[src/rtl/byte_serial_subtractor.sv]
// byte_serial_subtractor: element-wide a - b - borrow computed one byte per cycle.
// The borrow travels between bytes as an active-high carry (a + ~b + carry).
// The first carry is ~borrow_i. The final borrow is the inverse of the last carry.
module byte_serial_subtractor #(
  parameter int MAX_BYTES = 8
) (
  input  logic                   clk_i,
  input  logic                   rst_i,
  input  logic                   in_valid_i,
  output logic                   in_ready_o,
  input  logic [MAX_BYTES*8-1:0] a_i,
  input  logic [MAX_BYTES*8-1:0] b_i,
  input  logic                   borrow_i,
  input  logic [1:0]             sew_i,
  output logic                   out_valid_o,
  input  logic                   out_ready_i,
  output logic [MAX_BYTES*8-1:0] diff_o,
  output logic                   borrow_o,
  output logic                   ovf_o
);

  localparam int IW = (MAX_BYTES > 1) ? $clog2(MAX_BYTES) : 1;

  typedef enum logic [1:0] {IDLE, BUSY, DONE} state_e;
  typedef logic [MAX_BYTES-1:0][7:0] bytes_t;

  state_e        state_q, state_d;
  bytes_t        a_q, b_q, diff_q;
  logic [IW-1:0] cnt_q, last_q, last_req;
  logic          carry_q;
  logic          accept;
  logic [8:0]    sum;

  // Index of the top byte of the element; wide SEW clamps to the datapath width.
  function automatic logic [IW-1:0] last_index(input logic [1:0] sew);
    int nb;
    nb = 1 << sew;
    if (nb > MAX_BYTES) nb = MAX_BYTES;
    return IW'(nb - 1);
  endfunction

  assign last_req = last_index(sew_i);
  assign accept   = in_valid_i & in_ready_o;
  assign sum      = {1'b0, a_q[cnt_q]} + {1'b0, ~b_q[cnt_q]} + 9'(carry_q);
  assign diff_o   = diff_q;

  // State register.
  always_ff @(posedge clk_i) begin
    if (rst_i) state_q <= IDLE;
    else       state_q <= state_d;
  end

  // Next state and handshake/result outputs.
  // borrow_o and ovf_o are forced low outside DONE.
  always_comb begin
    state_d     = state_q;
    in_ready_o  = 1'b0;
    out_valid_o = 1'b0;
    borrow_o    = 1'b0;
    ovf_o       = 1'b0;
    case (state_q)
      IDLE: begin
        in_ready_o = 1'b1;
        if (in_valid_i) state_d = BUSY;
      end
      BUSY: begin
        if (cnt_q == last_q) state_d = DONE;
      end
      DONE: begin
        out_valid_o = 1'b1;
        borrow_o    = ~carry_q;
        ovf_o       = (a_q[last_q][7] != b_q[last_q][7]) &
                      (diff_q[last_q][7] != a_q[last_q][7]);
        if (out_ready_i) state_d = IDLE;
      end
      default: state_d = IDLE;
    endcase
  end

  // Operand latch on acceptance and one byte of ripple-borrow per BUSY cycle.
  always_ff @(posedge clk_i) begin
    if (rst_i) begin
      a_q     <= '0;
      b_q     <= '0;
      diff_q  <= '0;
      cnt_q   <= '0;
      last_q  <= '0;
      carry_q <= 1'b0;
    end else begin
      case (state_q)
        IDLE: if (accept) begin
          a_q     <= a_i;
          b_q     <= b_i;
          last_q  <= last_req;
          cnt_q   <= '0;
          carry_q <= ~borrow_i;
          diff_q  <= '0;
        end
        BUSY: begin
          diff_q[cnt_q] <= sum[7:0];
          carry_q       <= sum[8];
          cnt_q         <= cnt_q + 1'b1;
        end
        default: ;
      endcase
    end
  end

endmodule

[config.mk]
export PLATFORM = ihp-sg13g2
export DESIGN_NAME = byte_serial_subtractor
export DESIGN_NICKNAME = d
export VERILOG_FILES = /design/src/rtl/byte_serial_subtractor.sv
export SDC_FILE = /design/constraint.sdc
export NUM_CORES = 1
export LEC_CHECK = 0
export ABC_AREA = 1
export BUFFER_PORTS_ARGS = -buffer_cell sg13g2_buf_4
export CAP_MARGIN = 10
export CORE_ASPECT_RATIO = 0.9
export CORE_UTILIZATION = 47
export CTS_CLUSTER_DIAMETER = 150
export DETAILED_ROUTE_END_ITERATION = 8
export PLACE_DENSITY = 0.74
export REMOVE_ABC_BUFFERS = 1
export SETUP_SLACK_MARGIN = 0.05
export SLEW_MARGIN = 15
export SYNTH_ARGS = -nofsm -noshare
export SYNTH_HDL_FRONTEND = slang
export SYNTH_SLANG_ARGS = --single-unit
[constraint.sdc]
create_clock -name clk_i -period 2.4 [get_ports clk_i]
set_clock_uncertainty 0.1 [all_clocks]
set_input_delay 0.48 -clock clk_i [delete_from_list [all_inputs] [get_ports clk_i]]
set_output_delay 0.48 -clock clk_i [all_outputs]
set_load 0.02 [all_outputs]
[ihp-sg13g2_excerpts/config.mk]
# From ihp-sg13g2/config.mk (excerpt)
# The design's config.mk overrides what is set with ?=.
export DONT_USE_CELLS += \
sg13g2_lgcp_1 \
sg13g2_sighold \
sg13g2_slgcp_1 \
sg13g2_dfrbp_2
export CORE_MARGIN ?= 17.5
export PLACE_DENSITY ?= 0.65
export MIN_ROUTING_LAYER    ?= Metal2
export MAX_ROUTING_LAYER    ?= Metal5
[ihp-sg13g2_excerpts/tech.lef]
# From ihp-sg13g2/lef/sg13g2_tech.lef (excerpt)
LAYER Metal2
  TYPE ROUTING ;
  DIRECTION VERTICAL ;
  PITCH 0.48 ;
  WIDTH 0.20 ;
END Metal2
LAYER Metal3
  TYPE ROUTING ;
  DIRECTION HORIZONTAL ;
  PITCH 0.42 ;
  WIDTH 0.20 ;
END Metal3
LAYER Metal4
  TYPE ROUTING ;
  DIRECTION VERTICAL ;
  PITCH 0.48 ;
  WIDTH 0.20 ;
END Metal4
LAYER Metal5
  TYPE ROUTING ;
  DIRECTION HORIZONTAL ;
  PITCH 0.42 ;
  WIDTH 0.20 ;
END Metal5
# From ihp-sg13g2/lef/sg13g2_stdcell.lef (excerpt)
SITE CoreSite
  CLASS CORE ;
  SIZE 0.48 BY 3.78 ;
END CoreSite
[ihp-sg13g2_excerpts/setRC.tcl]
# From ihp-sg13g2/setRC.tcl (excerpt)
# Resistance in kohm and capacitance in pF, per um of wire. Final timing uses extracted values instead.
set_layer_rc -layer Metal2 -resistance 2.53519E-03 -capacitance 1.69121E-04
set_layer_rc -layer Metal3 -resistance 1.54329E-03 -capacitance 1.82832E-04
set_layer_rc -layer Metal4 -resistance 6.31424E-04 -capacitance 1.66454E-04
set_layer_rc -layer Metal5 -resistance 6.84051E-04 -capacitance 8.57431E-05
set_wire_rc -signal -resistance 2.07259E-03 -capacitance 1.73072E-04
set_wire_rc -clock -resistance 2.48603E-03 -capacitance 1.44812E-04
[ihp-sg13g2_excerpts/cells.lib]
/* Excerpt of the cell library that the flow read, with its values unchanged. It holds, for a
   selection of cell families, the type with the most total area after synthesis of the first run.
   Some cells of the worst setup path after synthesis of the first run are included. Delay tables
   are given for some arcs of that path, cut to the rows and columns near its slews and loads. The
   other tables are samples, cut to their first index points. Other cells, attributes and tables are
   omitted. */
/* ihp-sg13g2/lib/sg13g2_stdcell_typ_1p20V_25C.lib */
library (sg13g2_stdcell_typ_1p20V_25C) {
  delay_model : table_lookup;
  capacitive_load_unit (1,pf);
  leakage_power_unit : "1pW";
  time_unit : "1ns";
  voltage_unit : "1V";
  nom_temperature : 25;
  nom_voltage : 1.2;
  operating_conditions (sg13g2_stdcell_typ_1p20V_25C) {
    process : 1;
    temperature : 25;
    voltage : 1.2;
  }
  power_lut_template (POWER_7x7ds1) {
    variable_1 : input_transition_time;
    variable_2 : total_output_net_capacitance;
  }
  lu_table_template (TIMING_DELAY_7x7ds1) {
    variable_1 : input_net_transition;
    variable_2 : total_output_net_capacitance;
  }
  power_lut_template (passive_POWER_7x1ds1) {
    variable_1 : input_transition_time;
  }
  cell (sg13g2_a21oi_1) {
    area : 9.072;
    cell_leakage_power : 114.477;
    pin (Y) {
      direction : "output";
      function : "!((A1*A2)+B1)";
      internal_power () {
        related_pin : "B1";
        rise_power (POWER_7x7ds1) {
          index_1 ("0.0186, 0.0966, 0.174");
          index_2 ("0.001, 0.0234");
          values ( \
            "0.00220478, 0.00264468", \
            "0.00214634, 0.00240001", \
            "0.00229774, 0.00232475" \
          );
        }
      }
    }
    pin (A1) {
      direction : "input";
      capacitance : 0.00301392;
    }
    pin (A2) {
      direction : "input";
      capacitance : 0.00304949;
    }
    pin (B1) {
      direction : "input";
      capacitance : 0.00287829;
    }
  }
  cell (sg13g2_buf_8) {
    area : 23.5872;
    pin (X) {
      direction : "output";
      function : "A";
      timing () {
        related_pin : "A";
        timing_sense : positive_unate;
        timing_type : combinational;
        cell_rise (TIMING_DELAY_7x7ds1) {
          index_1 ("0.0966, 0.174, 0.3294");
          index_2 ("0.001, 0.1872");
          values ( \
            "0.0936785, 0.167695", \
            "0.118276, 0.194256", \
            "0.153844, 0.234287" \
          );
        }
      }
    }
    pin (A) {
      direction : "input";
      capacitance : 0.00856578;
    }
  }
  cell (sg13g2_dfrbpq_1) {
    area : 48.9888;
    cell_leakage_power : 510.516;
    pin (Q) {
      direction : "output";
      function : "IQ";
    }
    pin (CLK) {
      direction : "input";
      capacitance : 0.00276968;
      internal_power () {
        rise_power (passive_POWER_7x1ds1) {
          index_1 ("0.0186, 0.0966");
          values ( \
            "0.0110468, 0.0106605" \
          );
        }
      }
    }
    pin (D) {
      direction : "input";
      capacitance : 0.00141962;
    }
    pin (RESET_B) {
      direction : "input";
      capacitance : 0.00508666;
    }
    ff (IQ,IQN) {
      clear : "RESET_B'";
      clocked_on : "CLK";
      next_state : "D";
    }
  }
  cell (sg13g2_nand2_1) {
    area : 7.2576;
    cell_leakage_power : 81.2456;
    pin (Y) {
      direction : "output";
      function : "!(A*B)";
    }
    pin (A) {
      direction : "input";
      capacitance : 0.00288593;
    }
    pin (B) {
      direction : "input";
      capacitance : 0.00297812;
    }
  }
  cell (sg13g2_nand2_2) {
    area : 10.8864;
    pin (Y) {
      direction : "output";
      function : "!(A*B)";
      timing () {
        related_pin : "A";
        timing_sense : negative_unate;
        timing_type : combinational;
        cell_rise (TIMING_DELAY_7x7ds1) {
          index_1 ("0.0186, 0.0966");
          index_2 ("0.001, 0.0468, 0.078");
          values ( \
            "0.0204448, 0.0866931, 0.130066", \
            "0.0389719, 0.129352, 0.17423" \
          );
        }
      }
    }
    pin (A) {
      direction : "input";
      capacitance : 0.00559162;
    }
    pin (B) {
      direction : "input";
      capacitance : 0.00571313;
    }
  }
  cell (sg13g2_nor2_2) {
    area : 10.8864;
    pin (Y) {
      direction : "output";
      function : "!(A+B)";
      timing () {
        related_pin : "B";
        timing_sense : negative_unate;
        timing_type : combinational;
        cell_rise (TIMING_DELAY_7x7ds1) {
          index_1 ("0.0186, 0.0966");
          index_2 ("0.001, 0.0234, 0.039");
          values ( \
            "0.0310609, 0.0993172, 0.144975", \
            "0.0515849, 0.133242, 0.179925" \
          );
        }
      }
    }
    pin (A) {
      direction : "input";
      capacitance : 0.00580332;
    }
    pin (B) {
      direction : "input";
      capacitance : 0.00560432;
    }
  }
  cell (sg13g2_o21ai_1) {
    area : 9.072;
    cell_leakage_power : 126.64;
    pin (Y) {
      direction : "output";
      function : "!((A1+A2)*B1)";
      timing () {
        related_pin : "A2";
        timing_sense : negative_unate;
        timing_type : combinational;
        cell_fall (TIMING_DELAY_7x7ds1) {
          index_1 ("0.0186, 0.0966");
          index_2 ("0.001, 0.0234, 0.039");
          values ( \
            "0.0393224, 0.133673, 0.19786", \
            "0.0625656, 0.168741, 0.233757" \
          );
        }
      }
    }
    pin (A1) {
      direction : "input";
      capacitance : 0.00337155;
    }
    pin (A2) {
      direction : "input";
      capacitance : 0.0033406;
    }
    pin (B1) {
      direction : "input";
      capacitance : 0.00320963;
    }
  }
}
Cells and area after synthesis of the first run, for the excerpt's cell types:

Instances and area
* dfrbpq_1: count 201, area 9846.7 um^2
* a21oi_1: count 222, area 2014.0 um^2
* o21ai_1: count 155, area 1406.2 um^2
* nand2_1: count 160, area 1161.2 um^2
* nand2_2: count 14, area 152.4 um^2
* buf_8: count 6, area 141.5 um^2
* nor2_2: count 5, area 54.4 um^2
* other types (20): count 385, area 3048.5 um^2
* all cells: count 1148, area 17825.0 um^2

Cell delays on the worst setup path before layout of the first run:

OpenSTA, ideal clock, no wires.

* kind: register -> register
* launch clock arrival: 0.0000 ns

Arc by arc
* dfrbpq_1: timing arc CLK->Q, transitions rise->fall, slew at the input 0.0000 ns, fanout 1, output load 0.0168 pF, cell delay 0.1839 ns, arrival at the output 0.1839 ns
* buf_16: timing arc A->X, transitions fall->fall, slew at the input 0.0597 ns, fanout 9, output load 0.0553 pF, cell delay 0.0924 ns, arrival at the output 0.2763 ns
* nor2_2: timing arc B->Y, transitions fall->rise, slew at the input 0.0276 ns, fanout 3, output load 0.0231 pF, cell delay 0.1022 ns, arrival at the output 0.3784 ns
* buf_8: timing arc A->X, transitions rise->rise, slew at the input 0.1139 ns, fanout 10, output load 0.0336 pF, cell delay 0.1122 ns, arrival at the output 0.4907 ns
* nand2_1: timing arc A->Y, transitions rise->fall, slew at the input 0.0343 ns, fanout 1, output load 0.0022 pF, cell delay 0.0401 ns, arrival at the output 0.5308 ns
* nor2b_1: timing arc B_N->Y, transitions fall->fall, slew at the input 0.0287 ns, fanout 1, output load 0.0028 pF, cell delay 0.0677 ns, arrival at the output 0.5985 ns
* nand2_1: timing arc A->Y, transitions fall->rise, slew at the input 0.0236 ns, fanout 1, output load 0.0031 pF, cell delay 0.0302 ns, arrival at the output 0.6287 ns
* nand2_1: timing arc B->Y, transitions rise->fall, slew at the input 0.0304 ns, fanout 2, output load 0.0087 pF, cell delay 0.0715 ns, arrival at the output 0.7002 ns
* nor2_2: timing arc A->Y, transitions fall->rise, slew at the input 0.0624 ns, fanout 2, output load 0.0065 pF, cell delay 0.0700 ns, arrival at the output 0.7701 ns
* o21ai_1: timing arc A2->Y, transitions rise->fall, slew at the input 0.0488 ns, fanout 2, output load 0.0106 pF, cell delay 0.0905 ns, arrival at the output 0.8606 ns
* nand2_2: timing arc A->Y, transitions fall->rise, slew at the input 0.0824 ns, fanout 1, output load 0.0057 pF, cell delay 0.0444 ns, arrival at the output 0.9050 ns
* nand2_2: timing arc A->Y, transitions rise->fall, slew at the input 0.0390 ns, fanout 2, output load 0.0106 pF, cell delay 0.0554 ns, arrival at the output 0.9604 ns
* nand2_2: timing arc A->Y, transitions fall->rise, slew at the input 0.0468 ns, fanout 1, output load 0.0057 pF, cell delay 0.0348 ns, arrival at the output 0.9952 ns
* nand2_2: timing arc A->Y, transitions rise->fall, slew at the input 0.0400 ns, fanout 2, output load 0.0106 pF, cell delay 0.0557 ns, arrival at the output 1.0509 ns
* nand2_2: timing arc A->Y, transitions fall->rise, slew at the input 0.0470 ns, fanout 1, output load 0.0057 pF, cell delay 0.0348 ns, arrival at the output 1.0857 ns
* nand2_2: timing arc A->Y, transitions rise->fall, slew at the input 0.0399 ns, fanout 2, output load 0.0106 pF, cell delay 0.0557 ns, arrival at the output 1.1414 ns
* nand2_2: timing arc A->Y, transitions fall->rise, slew at the input 0.0470 ns, fanout 1, output load 0.0057 pF, cell delay 0.0348 ns, arrival at the output 1.1762 ns
* nand2_2: timing arc A->Y, transitions rise->fall, slew at the input 0.0400 ns, fanout 2, output load 0.0106 pF, cell delay 0.0557 ns, arrival at the output 1.2319 ns
* nand2_2: timing arc A->Y, transitions fall->rise, slew at the input 0.0470 ns, fanout 1, output load 0.0057 pF, cell delay 0.0348 ns, arrival at the output 1.2668 ns
* nand2_2: timing arc A->Y, transitions rise->fall, slew at the input 0.0402 ns, fanout 2, output load 0.0079 pF, cell delay 0.0496 ns, arrival at the output 1.3163 ns
* xor2_1: timing arc B->X, transitions fall->rise, slew at the input 0.0396 ns, fanout 8, output load 0.0234 pF, cell delay 0.1919 ns, arrival at the output 1.5083 ns
* nand2_1: timing arc A->Y, transitions rise->fall, slew at the input 0.2202 ns, fanout 1, output load 0.0030 pF, cell delay 0.0844 ns, arrival at the output 1.5926 ns
* a21oi_1: timing arc A1->Y, transitions fall->rise, slew at the input 0.0635 ns, fanout 1, output load 0.0014 pF, cell delay 0.0642 ns, arrival at the output 1.6569 ns

* data arrival time: 1.6569 ns
* data required time: 2.1738 ns
* path slack: 0.5169 ns

==> results.md, run 1 <==
* Status: complete, no violations
* CTS Sinks at 201
* Critical path data arrival time at 2270 ps
* Min-delay worst type: register to register
* Top_reg_cell synth: dfrbpq_1
* Row count at 48
* Max Fclk at 455.8 MHz
* Chip Width at 240.3 µm
* First-pass GRT wire length at 64490 µm
* Clock slew at reported path FFs at 30 ps
* IO Count at 203
* Max Cap Viol at 0
* TritonRoute pass-1 iters at 5
* Most frequent cells in the layout: a21oi_1, buf_4, tiehi
* Clk buf depth at 3
* Type of origin of the critical path: register
* Max-fanout violation count at 0
* CP endpoint kind: register
* Final min period at 2194 ps
* Hold Startpoint: a_q[36]
* Vias post-DR at 9126
* Cts hold-fix bufs at 0
* Clock Latency Late Sink at 310 ps
* H-tree depth at 2
* # diodes at 0
* CORE AREA at 37190 µm²
* DRT antenna net count at 0
* Total Routing Usage GR at 10.48%
* Final period util at 91.42%
* # Taps at 0
* Clock Power Share at 32.0%
* Slew HR at 79.19%
* Initial antenna violation count at 0
* RSZ-0062 raised after global routing: true
* Hold path depth at 2
* Initial Util at 47.94%
* Switching Power at 1.869 mW
* Dpl hpwl at 33830 µm
* Synthesized netlist cell count at 1148
* Nets at 1771
* Iteration-0 DRC Markers at 513
* Crit path from: cnt_q[0]
* Sequential Power Share at 54.9%
* FF-to-FF End: diff_o[7]
* Die H at 219.8 µm
* Worst Path Class, Setup: register to register
* Detailed-route wire length at 42150 µm
* Vias per cell at 5.571
* Leak pwr at 975.7 nW
* Drt wl/cell at 25.73 µm
* Commonest non-fill, non-tap cell in the layout: a21oi_1
* Post-synthesis area per instance at 15.53 µm²
* Total power at 9.061 mW
* PwrDens at 377.6 nW/µm²
* Worst-margin pin slew at 521.8 ps
* Final Slew Violations at 0
* Area delta synth->final at 34.63%
* Comb power frac at 13.1%
* Peak VDD IR at 15790 µV
* Drt drc at 0
* Cell Int Power at 7.191 mW
* PortBufs at 202
* Worst-path maximum fanout at 8
* Library cells used by synthesis at 27
* Worst path required time at 2470 ps
* Worst reg2reg setup slack at 210 ps
* R2R depth at 24
* Yosys warns at 1
* Fin Setup TNS at 0 ps
* Die Area at 52810 µm²
* Final setup vio count at 0
* Net Sw Frac at 20.63%
* Routability cong. at 0.5603
* Post-synthesis sequential area ratio at 55.24%
* Share of post-route cells with drive strength above 1 at 17.34%
* Num CTS Buffers at 31
* Yosys reg bits at 201
* Largest net degree at the start of global routing at 9
* Worst r2r src: cnt_q[0]
* Synth Cell Area at 17830 µm²
* Hold endpoint: a_q[36]
* CTS root buf: buf_8
* Final hold violations at 0
* CTS tree: built
* GR Overflow Total at 0
* WHS at 187.5 ps
* Vias in the first global route at 9311
[synth_stat cells, types with 6 or more instances]
| cell type | n | area [µm²] |
|---|---|---|
| inv_1 | 145 | 789.3 |
| o21ai_1 | 155 | 1406 |
| a22oi_1 | 40 | 433.9 |
| a21oi_1 | 222 | 2014 |
| nand2_1 | 160 | 1161 |
| nand3_1 | 35 | 317.5 |
| a221oi_1 | 10 | 145.2 |
| buf_8 | 6 | 141.5 |
| nor2_1 | 41 | 297.6 |
| xor2_1 | 12 | 174.2 |
| buf_1 | 68 | 493.5 |
| nand2_2 | 14 | 152.4 |
| dfrbpq_1 | 201 | 9847 |
[critical path: stages (launching register included)]
cell and delay, ps:
dfrbpq_2 240, buf_8 100, inv_2 30, nor2_2 100, buf_8 110, a22oi_1 80, nand2_1 60, nand2_1 80
xnor2_1 140, nand2_2 60, nand2_2 60, nand2_2 40, nand2_2 60, nand2_2 40, nand2_2 60, nand2_2 40
nand2_2 70, nand2_2 40, nand2_2 60, nand2_1 50, nand2_1 60, nand2_2 40, buf_4 120, nand3_1 120
a21oi_2 90
[power by group through the flow]
stage / Sequential (mW) / Combinational (mW) / Clock, mW
CTS: 4.97 / 1.16 / 2.91
finish: 4.97 / 1.19 / 2.90
floorplan: 4.98 / 0.660 / 0
global placement: 5.01 / 1.12 / 0
detailed placement: 5.01 / 1.14 / 0
global route: 4.99 / 1.32 / 3.03
[cells by family (layout without fill, tap and decap cells)]
kind of cell,count (synthesis),in the layout,synth area share (%)
muxes,1,1,0.1018
buffers and inverters,233,523,9.008
xor gates and xnor gates,17,17,1.384
and+or+nand+nor,268,268,11.79
AOI/OAI and AO/OA,427,427,22.44
DFF,201,201,55.24
other,1,201,0.04072
[cell type report]
class	count	area, µm²
tie cells	201	1459
clock inverters	1	5.443
clock buffers	34	1433
fillers	1903	13190
multi-input cells	713	6372
repair buffers	337	4026
flip-flops and latches	201	9852
inverters	151	851.0
[worst max path at each step]
stage,endpoint,slack [ps],depth (start not counted)
floorplan,diff_o[15],-2900,5
global placement,diff_o[14],110,18
detailed placement,diff_o[6],-0.6,18
CTS,diff_o[7],60,24
global route,diff_o[7],20,24
finish,diff_o[7],210,24
[through the flow]
step           worst slack, ps  cells  instance area [µm²]  util, %
2_1_floorplan            -2900   1266                18520        -
3_3_place_gp             107.7   1594                22400    60.24
3_5_place_dp           -0.6188   1594                22400    60.24
4_1_cts                  63.70   1634                23900    64.28
5_1_grt                  23.87   1638                24000    64.53
6_report                 205.9   1638                24000    64.53
[state kept, by name (all words and copies together), names as in the netlist]
register,count
b_q,64
state_q,2
carry_q,1
cnt_q,3
last_q,3
diff_o,64
a_q,64
[metal layers]
metal / routed length (µm) / vias up / GRT usage (%)
Metal4: 1281 / 0 / 0
Metal3: 18900 / 203 / 16.54
Metal2: 21970 / 4157 / 26.42
Metal1: - / 4766 / -
Metal5: 0 / - / 0
[repair_timing]
item	in CTS	in global routing
setup buffers	5	4
gates resized for setup	2	11
endpoints found under the setup margin	16	21
pin swaps	3	4
Note: power is estimated with default switching activity, not from simulation.
==> run 2: changes to the inputs <==
--- a/config.mk
+++ b/config.mk
@@ -8,11 +8,11 @@
 export ABC_AREA = 1
 export BUFFER_PORTS_ARGS = -buffer_cell sg13g2_buf_4
 export CAP_MARGIN = 10
-export CORE_ASPECT_RATIO = 0.9
-export CORE_UTILIZATION = 47
+export CORE_ASPECT_RATIO = 1.2
+export CORE_UTILIZATION = 44
 export CTS_CLUSTER_DIAMETER = 150
 export DETAILED_ROUTE_END_ITERATION = 8
-export PLACE_DENSITY = 0.74
+export PLACE_DENSITY = 0.73
 export REMOVE_ABC_BUFFERS = 1
 export SETUP_SLACK_MARGIN = 0.05
 export SLEW_MARGIN = 15
==> constraint.sdc (replaced) <==
create_clock -name clk_i -period 1.9 [get_ports clk_i]
set_clock_uncertainty 0.1 [all_clocks]
set_input_delay 0.38 -clock clk_i [delete_from_list [all_inputs] [get_ports clk_i]]
set_output_delay 0.38 -clock clk_i [all_outputs]
set_load 0.02 [all_outputs]
==> run 2 against run 1 <==
Against the previous run: the flow now finishes with violations (negative setup slack); maximum frequency rose by 7.8%; register-to-register slack got worse by 340 ps; total power rose by 29%; core utilization fell by 1.6 points; sequential power rose by 26%; die area rose by 5.8%; combinational power rose by 52%; wire length fell by 0.33%; final area rose by 3.6%; critical endpoint is now diff_o[54]; largest power group unchanged.
==> results.md, run 2 (synthesis results as in run 1) <==
* Hold path depth at 3
* WHS at 167.6 ps
* First-pass GRT wire length at 63590 µm
* Total Routing Usage GR at 9.758%
* Largest net degree at the start of global routing at 9
* Final setup vio count at 29
* Pre-CTS setup slack at -234.4 ps
* Vias post-DR at 9121
* Most frequent cells in the layout: buf_4, tiehi, dfrbpq_1
* Cell Int Power at 9.300 mW
* CTS tree: built
* Multi-input logic area at 6659 µm²
* Final period util at 107.1%
* Worst path required time at 1970 ps
* Clk buf depth at 3
* CTS Sinks at 201
* Drt drc at 0
* Leak pwr at 1087 nW
* Row count at 57
* Area delta synth->final at 39.42%
* Chip Width at 218.7 µm
* H-tree depth at 2
* Critical path data arrival time at 2100 ps
* Comb power frac at 15.4%
* Vias per cell at 5.442
* Clock Latency Late Sink at 300 ps
* Clock slew at reported path FFs at 30 ps
* R2R depth at 22
* Min-delay worst type: input pin to register
* Worst-path maximum fanout at 8
* CORE AREA at 39510 µm²
* WL Metal4 at 1322 µm
* Register area at 9854 µm²
* Nets at 1809
* Clock Power Share at 30.9%
* Final hold violations at 0
* Drt wl/cell at 25.06 µm
* GR Overflow Total at 0
* PortBufs at 202
* Die Area at 55890 µm²
* Routability cong. at 0.5530
* TritonRoute pass-1 iters at 5
* Status: complete, but fails checks
* Num CTS Buffers at 31
* # Taps at 0
* Metal3 wire length at 18880 µm
* Iteration-0 DRC Markers at 518
* Initial antenna violation count at 0
* Max Fclk at 491.4 MHz
* CP endpoint kind: register
* Type of origin of the critical path: register
* Max Cap Viol at 0
* DRT antenna net count at 0
* CTS root buf: buf_8
* RSZ-0062 raised after global routing: true
* Number of fill cells at 2020
* Initial Util at 45.12%
* Vias in the first global route at 9348
* Worst setup margin at -135.0 ps
* Max-fanout violation count at 0
* Worst-margin pin slew at 391.8 ps
* Cts hold-fix bufs at 0
* Net Sw Frac at 20.61%
* Commonest non-fill, non-tap cell in the layout: buf_4
* Peak VDD IR at 6014 µV
* Slew HR at 84.37%
* PwrDens at 471.4 nW/µm²
* # diodes at 0
* Metal2 wire length at 21810 µm
* Sequential Power Share at 53.6%
* Final Slew Violations at 0
* Final min period at 2035 ps
* Die H at 255.5 µm
* Detailed-route wire length at 42010 µm
* Share of post-route cells with drive strength above 1 at 22.02%
* Switching Power at 2.414 mW
* Violated checks: negative setup slack
* Fin Setup TNS at -2530 ps
* Dpl hpwl at 33860 µm
* Worst Path Class, Setup: register to register
* IO Count at 203
-- run 2: per-stage QoR --
stage / area (µm²) / total power [mW] / std cells / utilization, %
after detailed placement: 22890 / 7.959 / 1631 / 57.94
after global routing: 24850 / 12.09 / 1676 / 62.91
after CTS: 24560 / 11.64 / 1670 / 62.16
after global placement: 22890 / 7.920 / 1631 / 57.94
final: 24850 / 11.72 / 1676 / 62.91
after floorplan: 18520 / 7.121 / 1266 / -
-- run 2: worst max-delay path, cell delays in order, from the launching register on --
cell      delay [ps]
dfrbpq_2         230
nor2_2           120
buf_8            120
inv_8             20
o21ai_1          100
nor2_1            70
nor2_2            90
nor2_2            50
o21ai_1          130
nand2_2           70
nand2_2           40
nand2_2           50
nand2_2           40
nand2_2           50
nand2_2           40
nand2_2           50
nand2_2           40
nand2_2           50
nand2_2           50
xor2_1           140
buf_8            130
nand2_2           50
a21oi_2           70
-- run 2: worst paths after layout --
kind | endpoint | slack (ps) | start
setup / recovery | diff_o[54] | -130 | cnt_q[1]
hold / removal | last_q[1] | 170 | sew_i[1]
hold reg to reg | b_q[12] | 190 | b_q[12]
setup reg to reg | diff_o[54] | -130 | cnt_q[1]
-- run 2: area by class of cell --
class	instances	area share, %
clock inverter	1	0.02190
timing repair buffer	375	18.39
inverter	151	3.511
clock buffer	34	5.767
sequential	201	39.65
multi-input combinational	713	26.79
tie	201	5.869
-- run 2: per-layer routing --
| metal | share of wire [%] | GRT usage [%] | vias up |
|---|---|---|---|
| Metal1 | - | - | 4842 |
| Metal2 | 52 | 24.15 | 4054 |
| Metal3 | 45 | 15.53 | 225 |
| Metal4 | 3.1 | 0.2513 | 0 |
| Metal5 | 0 | 0 | - |
-- run 2: repair_timing --
item	in CTS	in global routing
resized for setup	46	47
pin swaps	16	35
setup endpoints to repair	42	66
cloned	0	0
setup buffers	6	8
-- run 2: power groups by stage --
| stage | Sequential (mW) | Clock, mW | Combinational (mW) |
|---|---|---|---|
| floorplan | 6.29 | 0 | 0.834 |
| global placement | 6.32 | 0 | 1.60 |
| detailed placement | 6.32 | 0 | 1.63 |
| CTS | 6.28 | 3.66 | 1.69 |
| global route | 6.30 | 3.80 | 1.99 |
| finish | 6.28 | 3.62 | 1.81 |
